[config.mk]
export PLATFORM = asap7
export DESIGN_NAME = mo_mul
export DESIGN_NICKNAME = d
export VERILOG_FILES = /design/src/rtl/mo_mul.sv
export SDC_FILE = /design/constraint.sdc
export NUM_CORES = 1
export LEC_CHECK = 0
export BUFFER_PORTS_ARGS = -buffer_cell BUFx2_ASAP7_75t_R
export CAP_MARGIN = 20
export CORE_ASPECT_RATIO = 1.5
export CORE_MARGIN = 2
export CORE_UTILIZATION = 30
export CORNER = BC
export DETAILED_ROUTE_END_ITERATION = 12
export SLEW_MARGIN = 5
export SYNTH_ARGS = -nofsm -noshare
export SYNTH_HDL_FRONTEND = slang
export SYNTH_SLANG_ARGS = --single-unit
[constraint.sdc]
# times in ps, capacitances in fF
create_clock -name clk -period 750 [get_ports clk]
set_input_delay 37.5 -clock clk [delete_from_list [all_inputs] [get_ports clk]]
set_output_delay 37.5 -clock clk [all_outputs]
set_load 3 [all_outputs]
[src/rtl/mo_mul.sv]
// ---------------------------------------------------------------------------
// mo_mul : pipelined modular multiplier over Z_Q for the NTT butterfly.
//
// Default build is a Montgomery multiplier:
//   result = a * b * 2^-DATA_WIDTH mod Q
// Built with MULTYPE_KRED defined, it becomes a K-RED multiplier:
//   result = a * b * Q_K^KRED_L mod Q      (Q = Q_K * 2^m + 1)
//
// One operand pair is accepted every clock with no handshake. The result
// appears MUL_STAGE_CNT cycles later, straight from a register.
//
// Ports
//   clk     in   1           rising-edge clock
//   rst     in   1           synchronous active-high reset, zeroes the pipeline
//   a       in   DATA_WIDTH  operand A, 0 <= a <= Q
//   b       in   DATA_WIDTH  operand B, any value
//   result  out  DATA_WIDTH  fully reduced product, 0 <= result < Q
// ---------------------------------------------------------------------------
module mo_mul #(
  parameter int DATA_WIDTH    = 12,
  parameter int Q             = 3329,
  parameter int MUL_STAGE_CNT = 3,
  parameter int Q_K           = 13,
  parameter int KRED_L        = 2
) (
  input  logic                  clk,
  input  logic                  rst,
  input  logic [DATA_WIDTH-1:0] a,
  input  logic [DATA_WIDTH-1:0] b,
  output logic [DATA_WIDTH-1:0] result
);

  localparam int W  = DATA_WIDTH;
  localparam int TW = 2 * DATA_WIDTH;

`ifdef MULTYPE_KRED
  // Split point m such that Q = Q_K * 2^m + 1.
  function automatic int calc_kred_m();
    int v;
    int m;
    v = (Q - 1) / Q_K;
    m = 0;
    while (v > 1) begin
      v = v >> 1;
      m = m + 1;
    end
    return m;
  endfunction

  localparam int KM = calc_kred_m();
  // Each round shrinks the magnitude by roughly 2^m / Q_K, so the product
  // width plus a few guard bits for sign and Q_K growth never overflows.
  localparam int CW    = TW + 8;
  localparam int MID_W = CW;

  localparam logic signed [CW-1:0] QK_S   = CW'(Q_K);
  localparam logic signed [CW-1:0] Q_S    = CW'(Q);
  localparam logic signed [CW-1:0] MASK_S = CW'((64'd1 << KM) - 64'd1);

  // Q_K*2^m == -1 (mod Q), so Q_K*C == Q_K*C_lo - C_hi (mod Q).
  // C_hi uses an arithmetic shift so the split also holds for negative C.
  function automatic logic signed [CW-1:0] kred_round(input logic signed [CW-1:0] c);
    logic signed [CW-1:0] lo;
    logic signed [CW-1:0] hi;
    lo = c & MASK_S;
    hi = c >>> KM;
    return QK_S * lo - hi;
  endfunction

  // First reduction round (the "reduction multiply" step).
  function automatic logic [MID_W-1:0] mid_f(input logic [TW-1:0] t);
    logic signed [CW-1:0] c;
    c = signed'({{(CW-TW){1'b0}}, t});
    if (KRED_L >= 1) c = kred_round(c);
    return c;
  endfunction

  // Remaining rounds, then fold the signed value into [0, Q).
  function automatic logic [W-1:0] out_f(input logic [MID_W-1:0] mid);
    logic signed [CW-1:0] c;
    logic signed [CW-1:0] r;
    c = signed'(mid);
    for (int i = 1; i < KRED_L; i++) c = kred_round(c);
    r = c % Q_S;
    if (r < 0) r = r + Q_S;
    return r[W-1:0];
  endfunction
`else
  // QINV = -Q^-1 mod 2^W via Newton iteration (each step doubles the
  // number of correct low bits; Q itself is its own inverse mod 8).
  function automatic longint calc_qinv();
    longint inv;
    longint q_l;
    q_l = longint'(Q);
    inv = q_l;
    for (int i = 0; i < 6; i++) inv = inv * (64'sd2 - q_l * inv);
    return (-inv) & ((64'sd1 <<< W) - 64'sd1);
  endfunction

  localparam logic [W-1:0] QINV  = W'(calc_qinv());
  localparam logic [TW-1:0] Q_T  = TW'(Q);
  localparam logic [W:0]   Q_U   = (W+1)'(Q);
  localparam int           MID_W = TW + W;

  // Reduction multiply: m = (T mod R) * QINV mod R, carried alongside T.
  function automatic logic [MID_W-1:0] mid_f(input logic [TW-1:0] t);
    logic [TW-1:0] p;
    p = TW'(t[W-1:0]) * TW'(QINV);
    return {t, p[W-1:0]};
  endfunction

  // Add/shift then a single conditional subtract. T + m*Q is exactly
  // divisible by R; one extra bit holds the carry even for out-of-range a.
  function automatic logic [W-1:0] out_f(input logic [MID_W-1:0] mid);
    logic [TW-1:0] t;
    logic [W-1:0]  m;
    logic [TW:0]   s;
    logic [W:0]    u;
    t = mid[MID_W-1:W];
    m = mid[W-1:0];
    s = {1'b0, t} + {1'b0, TW'(m) * Q_T};
    u = s[TW:W];
    if (u >= Q_U) u = u - Q_U;
    return u[W-1:0];
  endfunction
`endif

  logic [TW-1:0] prod;
  logic [W-1:0]  res_in;

  assign prod = TW'(a) * TW'(b);

  // Register placement: 1 stage -> output only; 2 -> product + output;
  // 3+ -> product, reduction multiply, output, and the rest pure delay.
  generate
    if (MUL_STAGE_CNT == 1) begin : g_s1
      assign res_in = out_f(mid_f(prod));
    end else if (MUL_STAGE_CNT == 2) begin : g_s2
      logic [TW-1:0] t_q;
      always_ff @(posedge clk) begin
        if (rst) t_q <= '0;
        else     t_q <= prod;
      end
      assign res_in = out_f(mid_f(t_q));
    end else begin : g_s3
      logic [TW-1:0]    t_q;
      logic [MID_W-1:0] mid_q;
      always_ff @(posedge clk) begin
        if (rst) begin
          t_q   <= '0;
          mid_q <= '0;
        end else begin
          t_q   <= prod;
          mid_q <= mid_f(t_q);
        end
      end
      assign res_in = out_f(mid_q);
    end
  endgenerate

  localparam int OUT_D = (MUL_STAGE_CNT >= 3) ? MUL_STAGE_CNT - 2 : 1;

  logic [W-1:0] out_pipe [OUT_D];

  always_ff @(posedge clk) begin
    if (rst) begin
      for (int i = 0; i < OUT_D; i++) out_pipe[i] <= '0;
    end else begin
      out_pipe[0] <= res_in;
      for (int i = 1; i < OUT_D; i++) out_pipe[i] <= out_pipe[i-1];
    end
  end

  assign result = out_pipe[OUT_D-1];

endmodule

==> impl_results.md, run 1 <==
- Cell seen most often among critical-path stages: FAx1
- Outcome: finished, final reports clean
- Main flop type after synthesis: DFFHQNx1
- IO Pins: 38
- Post-CTS resize count: 0
- Yosys reg bits: 71
- Setup bufs post-CTS: 0
- Synth top area share: between 15 and 20%
- Yosys Warn Count: 1
- First-pass GRT wire length: 4.836 mm
- Startpoint Class: flip-flop
- Buf+Inv Stages, Crit Path: 6
- Worst path max stage delay: a little over 100 ps
- Die Ht: about 33 um
- Site Rows: around 110
- Congestion Overflow GR: 0
- Inserted Clock Buffers: 9
- Setup TNS Final: 0 ps
- Router iterations before antenna repair: 4
- Max Root-Sink Buffers: 2
- Final Non-Filler Cells: roughly 1600
- Later-pin clock latency in the skew report: ~43 ps
- Diodes inserted: 0
- Die area: ~770 sq um
- CP Data Required Time: 784 ps
- FFs w/ async S/R, synth: 0%
- Via count: between 10000 and 15000
- Minimum clock period: 625.4 ps
- Crit Path Class: reg -> reg
- Area Overhead vs Synth: 4.635%
- Family with the most delay on the worst path: adder cells
- Clock Pin Slew Worst Setup and Hold Paths: roughly 14 ps
- Most common cell in the netlist: INVx1
- Sequential fraction of the synthesis area: 12.35%
- Synth cell types: 47
- Final setup viols: 0
- H-tree depth: 3
- Syn_area_per_cell: approximately 0.12 sq um
- DRT iter0 DRCs: approximately 250
- GR Util All Layers: 4.667%
- Synthesized area: about 170 sq um
- Wirelength per Cell: 1.738 um
- Clk root buf: BUFx8
- Slew Limit Fails: 0
- Max-cap violations: 0
- Core area: between 500 and 600 sq um
- Worst slew pin tran: about 190 ps
- Top cells by count, synth: INVx1, AND2x2, FAx1
- Syn nets: approximately 1600
- Ratio of cells with drive above 1 in the final layout: about 42%
- Mapped Cells: 1430
- Worst Hold Class: in -> reg
- Placed insts: ~1600
- Synth area leaders: FAx1, DFFHQNx1, XNOR2x2
- Largest area contributor in the netlist: FAx1
- RSZ-0062 raised after global routing: no
- RD Place Congestion: 0.5429
- Tcrit/Tclk final: a little over four fifths
- Largest net degree at the start of global routing: 47
- Die Wd: 23.30 um
- Initial Util: a little under a third
- Clock sink count: 71
- FMAX: roughly 1.6 GHz
- Routed Antenna Nets: 0
- Final Hold Viols: 0
- Drt total wl: roughly 2.9 mm
- Final Skew: approximately 3.4 ps
- WP data arrival: between 600 and 700 ps
- Final nets: 1591
- IO Port Bufs: 37
- Vias/cell: 6.452
- Worst Setup End Kind: flip-flop
- Worst relative slew slack: about two fifths
- CP max stage cell: FAx1
- Post-route DRC: 0
- Detailed Place HPWL: 2.486 mm
- CP Cell Sequence: FAx1 > XOR2x2 > XOR2x2 > FAx1 > INVx1 > FAx1 > INVx1 > FAx1 > INVx1 > FAx1 > INVx1 > FAx1 > INVx1 > FAx1 > INVx1 > FAx1 > XNOR2x2 > XNOR2x2 > XNOR2x2 > XNOR2x2 > XNOR2x2 > AND2x2
- Vias in the first global route: approximately 11000
- TritonCTS clock tree: built
- CP max FO: 14
- CTS hold repair buffers: 0
- Layout filler cell count: 2562
## state kept, by name, indices dropped and copies added, names as in the netlist
signal	count
out_pipe	12
g_s3.t_q	24
g_s3.mid_q	35
## kinds of logic (layout without fill, tap and decap cells)
kind of cell	Yosys count	in the layout	synth area share (%)
and+or+nand+nor	501	501	27.40
buffers and inverters	307	305	9.061
xor gates and xnor gates	191	191	18.30
AOI/OAI and AO/OA	182	182	12.79
adders and majority gates	178	178	20.10
DFF	71	71	12.35
## worst paths after layout
path | from | end | slack [ps] | cells past startpoint
min reg2reg | g_s3.t_q[13]$_SDFF_PP0_ | g_s3.mid_q[25]$_SDFF_PP0_ | 33 | 1
max reg2reg | g_s3.t_q[4]$_SDFF_PP0_ | g_s3.mid_q[11]$_SDFF_PP0_ | 125 | 22
min | b[0] | g_s3.t_q[0]$_SDFF_PP0_ | 18 | 2
max | g_s3.t_q[4]$_SDFF_PP0_ | g_s3.mid_q[11]$_SDFF_PP0_ | 125 | 22
## layer usage
layer / global-route usage, % / vias to the layer above / wire [um] / share of wire [%]
M7: 0 / - / 0 / 0
M6: 0 / 0 / 0 / 0
M5: 1.157 / 0 / 70 / 2.5
M4: 0.8267 / 55 / 141 / 4.9
M3: 11.59 / 345 / 1714 / 60
M2: 8.592 / 5994 / 924 / 32
M1: - / 4188 / - / -
## stage by stage
stage / utilization, % / worst slack, ps / instance area [sq um] / hold WS (ps)
detailed placement: 31.34 / 121.2 / 172.4 / 33.05
finish: 31.89 / 124.6 / 175.4 / 17.95
CTS: 31.89 / 123.0 / 175.4 / 15.66
global placement: 31.34 / 124.0 / 172.4 / 32.87
floorplan: - / 181.0 / 167.7 / 32.84
global route: 31.89 / 103.5 / 175.4 / 18.15
## worst register-to-register path: stages (launching register included)
cell and delay, ps:
DFFHQNx1 84, FAx1 102, XOR2x2 42, XOR2x2 28, FAx1 29, INVx1 16, FAx1 31, INVx1 14
FAx1 19, INVx1 12, FAx1 18, INVx1 12, FAx1 17, INVx1 13, FAx1 17, INVx1 13
FAx1 20, XNOR2x2 27, XNOR2x2 25, XNOR2x2 21, XNOR2x2 25, XNOR2x2 20, AND2x2 14
## layout by cell type, fill, tap and decap left out, types with 3 or more instances in the layout
| cell type | count |
|---|---|
| AND2x2 | 204 |
| AND3x1 | 34 |
| AND4x1 | 17 |
| AND5x1 | 5 |
| AO211x2 | 4 |
| AO21x1 | 40 |
| AO221x1 | 8 |
| AO22x1 | 8 |
| AO31x2 | 3 |
| AO32x1 | 8 |
| AOI21x1 | 14 |
| AOI22x1 | 4 |
| BUFx2 | 39 |
| BUFx8 | 9 |
| DFFHQNx1 | 71 |
| FAx1 | 142 |
| INVx1 | 250 |
| MAJx2 | 36 |
| NAND2x1 | 55 |
| NAND3x1 | 5 |
| NOR2x1 | 76 |
| NOR3x1 | 7 |
| OA211x2 | 23 |
| OA21x2 | 44 |
| OAI21x1 | 13 |
| OAI22x1 | 4 |
| OR2x2 | 24 |
| OR3x1 | 50 |
| OR4x1 | 14 |
| OR5x1 | 4 |
| XNOR2x1 | 3 |
| XNOR2x2 | 126 |
| XOR2x2 | 62 |
## final cells by class
class	count	area, sq um	share of cell area, %
Tap cell	212	6.182	3.524
Sequential cell	71	20.70	11.80
Clock buffer	14	2.829	1.612
Timing Repair Buffer	38	2.785	1.587
Inverter	251	10.99	6.266
Clock inverter	2	0.1750	0.09973
Multi-Input combinational cell	1052	131.8	75.11
Power of run 1 is not shown: default switching activity piles up to over one toggle a cycle in this logic, so the estimate is an artifact.
==> inputs of run 2 (changes only) <==
clock period = 614 ps   (was 750 ps; I/O delays follow)
==> impl_results.md, run 2 (same netlist as run 1, synthesis figures left out) <==
- Outcome: finished, final reports clean
- RR Endpoint: g_s3.mid_q[11]$_SDFF_PP0_
- Die area: 767.9 sq um (unchanged)
- Post-CTS resize count: 0 (unchanged)
- TritonCTS clock tree: built
- Worst Hold Path EP: g_s3.t_q[0]$_SDFF_PP0_
- Register with the most flip-flops: g_s3.mid_q
- Core area: 550.2 sq um (unchanged)
- Clock sink count: 71 (unchanged)
- Die Wd: 23.30 um (unchanged)
- RR Startpoint: g_s3.t_q[2]$_SDFF_PP0_
- Clk root buf: BUFx8
- GR Util All Layers: 4.645% (-0.023 points)
- GR Util M2: 8.563% (-0.028 points)
- Router iterations before antenna repair: 4 (unchanged)
- DRT iter0 DRCs: 188 (-25%)
- Post-route DRC: 0 (unchanged)
- CP max FO: 4 (-10)
- Site Rows: 106 (unchanged)
- Setup slack, reg-to-reg: 35 ps (-90 ps)
- Final setup viols: 0 (unchanged)
- Largest regs: g_s3.mid_q (35), g_s3.t_q (24), out_pipe (12)
- Inserted Clock Buffers: 9 (unchanged)
- Setup bufs post-CTS: 0 (unchanged)
- IO Port Bufs: 37 (unchanged)
- Routed Antenna Nets: 0 (unchanged)
- Detailed Place HPWL: 2.499 mm (+0.51%)
- Minimum clock period: 579.0 ps (-46.36 ps)
- CP Data Required Time: 649 ps (-135 ps)
- Via count: 10600 (+0.15%)
- IO Pins: 38 (unchanged)
- Congestion Overflow GR: 0 (unchanged)
- Max FFs per register: 35 (unchanged)
- Most frequent cells in the layout: INVx1, AND2x2, FAx1
- Startpoint Class: flip-flop
- Slew Limit Fails: 0 (unchanged)
- Worst Setup End Kind: flip-flop
- Diodes inserted: 0 (unchanged)
- Die Ht: 32.95 um (unchanged)
- Vias/cell: 6.380 (-1.1%)
- RSZ-0062 raised after global routing: no
- Cell seen most often among critical-path stages: FAx1
- Worst Hold Class: in -> reg
- Area Overhead vs Synth: 5.774%
- Worst path max stage delay: 77 ps (-24 ps)
- Later-pin clock latency in the skew report: 43 ps (about the same)
- FMAX: 1.727 GHz (+8.0%)
- Max Root-Sink Buffers: 2 (unchanged)
- Initial Util: 30.47% (unchanged)
- CTS hold repair buffers: 0 (unchanged)
- Hold Path Depth: 2 (unchanged)
- Worst relative slew slack: 40.02% (+0.19 points)
- Vias in the first global route: 10660 (+0.18%)
- Ratio of cells with drive above 1 in the final layout: 42.37% (+0.85 points)
- Crit Path Class: reg -> reg
- Setup TNS Final: 0 ps (unchanged)
- Worst hold start: b[0]
- H-tree depth: 3 (unchanged)
- Final nets: 1612 (+1.3%)
- Clock Pin Slew Worst Setup and Hold Paths: 13 ps (about the same)
- Final Skew: 2.728 ps (-0.6568 ps)
- Most common cell after layout, fill and taps aside: INVx1
- Layout filler cell count: 2513 (-1.9%)
- GR Layer Usage M4: 1.030% (+0.20 points)
- CP max stage cell: FAx1
- CP Cell Sequence: FAx1 > NAND2x1 > FAx1 > FAx1 > INVx1 > FAx1 > INVx1 > FAx1 > INVx1 > FAx1 > INVx1 > FAx1 > INVx1 > FAx1 > INVx1 > FAx1 > XNOR2x2 > XNOR2x2 > XNOR2x2 > XNOR2x2 > XNOR2x2 > AND2x2
- Largest net degree at the start of global routing: 43 (-8.5%)
- Drt total wl: 2.816 mm (-1.2%)
- GRT busiest layer: M3
- RD Place Congestion: 0.5508 (+1.5%)
- Max-cap violations: 0 (unchanged)
- Worst slew pin tran: 191.9 ps (-0.5929 ps)
- M3 Usage GRT: 11.42% (-0.16 points)
- Wirelength per Cell: 1.695 um (-2.4%)
- R2R depth: 22 (unchanged)
- First-pass GRT wire length: 4.831 mm (-0.10%)
- WP data arrival: 614 ps (-45 ps)
- Tcrit/Tclk final: 94.30% (+11 points)
- Final Hold Viols: 0 (unchanged)
## run 2: cell types whose count changed in the layout (fill, tap and decap cells not counted)
cell	before	now
CKINVDCx5p33	0	2
INVx5	1	0
BUFx4f	0	1
BUFx24	2	1
INVx6	0	2
BUFx2	39	37
BUFx3	1	22
BUFx12	1	0
## run 2: final cells by class
class / instances / area, sq um / area share, %
multi-input cells: 1052 / 131.8 / 74.30
flip-flops and latches: 71 / 20.70 / 11.67
inverters: 251 / 10.99 / 6.199
well taps: 212 / 6.182 / 3.486
repair buffers: 59 / 4.622 / 2.606
clock buffers: 11 / 2.129 / 1.200
clock inverters: 5 / 0.9477 / 0.5344
## run 2: worst max-delay path: cells and delay by family (launching register included)
family	cells	cell delay, ps
XOR/XNOR	5	117
adder cells (fa/ha/maj)	9	278
buffers and inverters	6	80
flip-flops	1	53
AND/OR/NAND/NOR	2	40
## run 2: through the flow
| stage | instance area (sq um) | worst slack [ps] | hold slack [ps] | utilization [%] | std cells |
|---|---|---|---|---|---|
| after CTS | 177.4 | 32.65 | 8.268 | 32.23 | 1661 |
| after global routing | 177.4 | 10.12 | 9.994 | 32.23 | 1661 |
| final | 177.4 | 35.01 | 11.35 | 32.23 | 1661 |
| after global placement | 174.3 | 32.55 | 33.03 | 31.68 | 1645 |
| after detailed placement | 174.3 | 28.01 | 33.07 | 31.68 | 1645 |
| after floorplan | 167.7 | 50.28 | 32.84 | - | 1430 |
## run 2: metal layers
metal	routed length, um	part of all wire [%]
M2	931	33
M3	1679	60
M4	134	4.8
M5	71	2.5
M6	0	0
M7	0	0
## run 2: worst max-delay path by stage
stage | startpoint | endpoint | cells past startpoint
5_1_grt | g_s3.t_q[2]$_SDFF_PP0_ | g_s3.mid_q[11]$_SDFF_PP0_ | 22
6_report | g_s3.t_q[2]$_SDFF_PP0_ | g_s3.mid_q[11]$_SDFF_PP0_ | 22
3_3_place_gp | a[4] | g_s3.t_q[23]$_SDFF_PP0_ | 20
3_5_place_dp | b[5] | g_s3.t_q[23]$_SDFF_PP0_ | 22
4_1_cts | g_s3.t_q[2]$_SDFF_PP0_ | g_s3.mid_q[11]$_SDFF_PP0_ | 22
2_1_floorplan | g_s3.t_q[3]$_SDFF_PP0_ | g_s3.mid_q[11]$_SDFF_PP0_ | 22
Power of run 2 is left out for the same reason.
==> inputs of run 3 (changes only) <==
CORE_UTILIZATION = 64   (was 30)
PLACE_DENSITY = 0.84   (was not set)
==> impl_results.md, run 3 (same netlist as run 1, synthesis figures left out) <==
- Max Root-Sink Buffers: 2 (unchanged)
- Worst Setup End Kind: flip-flop
- GR Util All Layers: 8.362% (+3.7 points)
- Storage element area: 20.70 sq um (unchanged)
- Hold_ws: 4.060 ps (-7.286 ps)
- Max FFs per register: 35 (unchanged)
- Router iterations before antenna repair: 4 (unchanged)
- Register with the most flip-flops: g_s3.mid_q
- Final Hold Viols: 0 (unchanged)
- TritonCTS clock tree: built
- Core area: 255.1 sq um (-54%)
- CP max FO: 4 (unchanged)
- Tcrit/Tclk final: 95.36% (+1.1 points)
- Final setup viols: 0 (unchanged)
- Later-pin clock latency in the skew report: 48 ps (+5 ps)
- CP startpoint: g_s3.t_q[3]$_SDFF_PP0_
- Wirelength per Cell: 1.730 um (+2.0%)
- Worst relative slew slack: 62.35% (+22 points)
- Initial Util: 65.73% (+35 points)
- Startpoint Class: flip-flop
- Setup TNS Final: 0 ps (unchanged)
- Clock sink count: 71 (unchanged)
- Die area: 410.1 sq um (-47%)
- Setup bufs post-CTS: 0 (unchanged)
- Via count: 10920 (+3.0%)
- Site Rows: 72 (-32%)
- Final Util: 68.50% (+36 points)
- Die Ht: 23.82 um (-28%)
- IO Pins: 38 (unchanged)
- Area Overhead vs Synth: 4.217%
- H-tree depth: 3 (unchanged)
- Post-CTS resize count: 0 (unchanged)
- Area of the multi-input gates: 131.8 sq um (unchanged)
- DRT iter0 DRCs: 246 (+31%)
- Largest regs: g_s3.mid_q (35), g_s3.t_q (24), out_pipe (12)
- Clock Pin Slew Worst Setup and Hold Paths: 19 ps (+5 ps)
- Routed Antenna Nets: 0 (unchanged)
- CP Data Required Time: 655 ps (+6 ps)
- RSZ-0062 raised after global routing: no
- Most common cell after layout, fill and taps aside: INVx1
- Post-route DRC: 0 (unchanged)
- RR Startpoint: g_s3.t_q[3]$_SDFF_PP0_
- Crit Path Class: reg -> reg
- Worst Hold Class: in -> reg
- Most frequent cells in the layout: INVx1, AND2x2, FAx1
- Layout filler cell count: 1235 (-51%)
- Congestion Overflow GR: 0 (unchanged)
- FMAX: 1.708 GHz (-1.1%)
- RD Place Congestion: 0.6120 (+11%)
- Detailed Place HPWL: 2.439 mm (-2.4%)
- WP data arrival: 626 ps (+12 ps)
- Final nets: 1612 (unchanged)
- First-pass GRT wire length: 4.719 mm (-2.3%)
- Largest net degree at the start of global routing: 37 (-14%)
- CTS hold repair buffers: 0 (unchanged)
- Final Skew: 3.160 ps (+0.4319 ps)
- Worst hold start: b[0]
- Drt total wl: 2.756 mm (-2.1%)
- Vias/cell: 6.852 (+7.4%)
- Outcome: finished, final reports clean
- Diodes inserted: 0 (unchanged)
- Ratio of cells with drive above 1 in the final layout: 42.37% (unchanged)
- Minimum clock period: 585.5 ps (+6.504 ps)
- IO Port Bufs: 37 (unchanged)
- Worst slew pin tran: 120.5 ps (-71.46 ps)
- Clk root buf: BUFx4
- Die Wd: 17.22 um (-26%)
- Slew Limit Fails: 0 (unchanged)
- Max-cap violations: 0 (unchanged)
- Inserted Clock Buffers: 9 (unchanged)
- Vias in the first global route: 11090 (+4.0%)
run 3: cell types whose count changed in the layout (fill, tap and decap cells not counted), sizes merged:
| cell | delta |
|---|---|
| CKINVDC | -2 |
| BUF | +2 |
run 3: area by class of cell:
cell class              count  share of cell area (%)
clock buffers              13                   1.227
clock inverters             3                  0.1752
inverters                 251                   6.291
multi-input cells        1052                   75.41
flip-flops and latches     71                   11.85
well taps                 144                   2.403
repair buffers             59                   2.645
run 3: path summary, 6_finish.rpt:
check	depth (start not counted)	endpoint	slack [ps]
setup / recovery	22	g_s3.mid_q[11]$_SDFF_PP0_	29
hold / removal	2	g_s3.t_q[0]$_SDFF_PP0_	4
setup reg to reg	22	g_s3.mid_q[11]$_SDFF_PP0_	29
hold reg to reg	1	g_s3.mid_q[31]$_SDFF_PP0_	31
run 3: worst max-delay path, stage by stage (launching register included):
cell      delay [ps]
DFFHQNx1          59
FAx1              84
XOR2x2            41
XOR2x2            28
FAx1              31
INVx1             16
FAx1              30
INVx1             14
FAx1              19
INVx1             12
FAx1              16
INVx1             12
FAx1              18
INVx1             14
FAx1              18
INVx1             13
FAx1              19
XNOR2x2           27
XNOR2x2           25
XNOR2x2           21
XNOR2x2           25
XNOR2x2           20
AND2x2            14
run 3: metrics by stage:
| stage | instance area, sq um | std cells | worst slack, ps |
|---|---|---|---|
| final | 174.7 | 1593 | 28.51 |
| after global routing | 174.7 | 1593 | 1.792 |
| after CTS | 174.6 | 1591 | 25.46 |
| after detailed placement | 172.1 | 1575 | 16.62 |
| after global placement | 172.1 | 1575 | 27.16 |
| after floorplan | 167.7 | 1430 | 50.28 |
run 3: metal layers:
layer	routed length [um]	track usage, %	vias to the layer above
M3	1706	22.05	451
M2	762	13.45	6122
M1	-	-	4227
M5	109	2.628	10
M4	164	1.296	90
M6	3	0.04425	15
M7	11	0.2901	-
Power of run 3 is left out for the same reason.
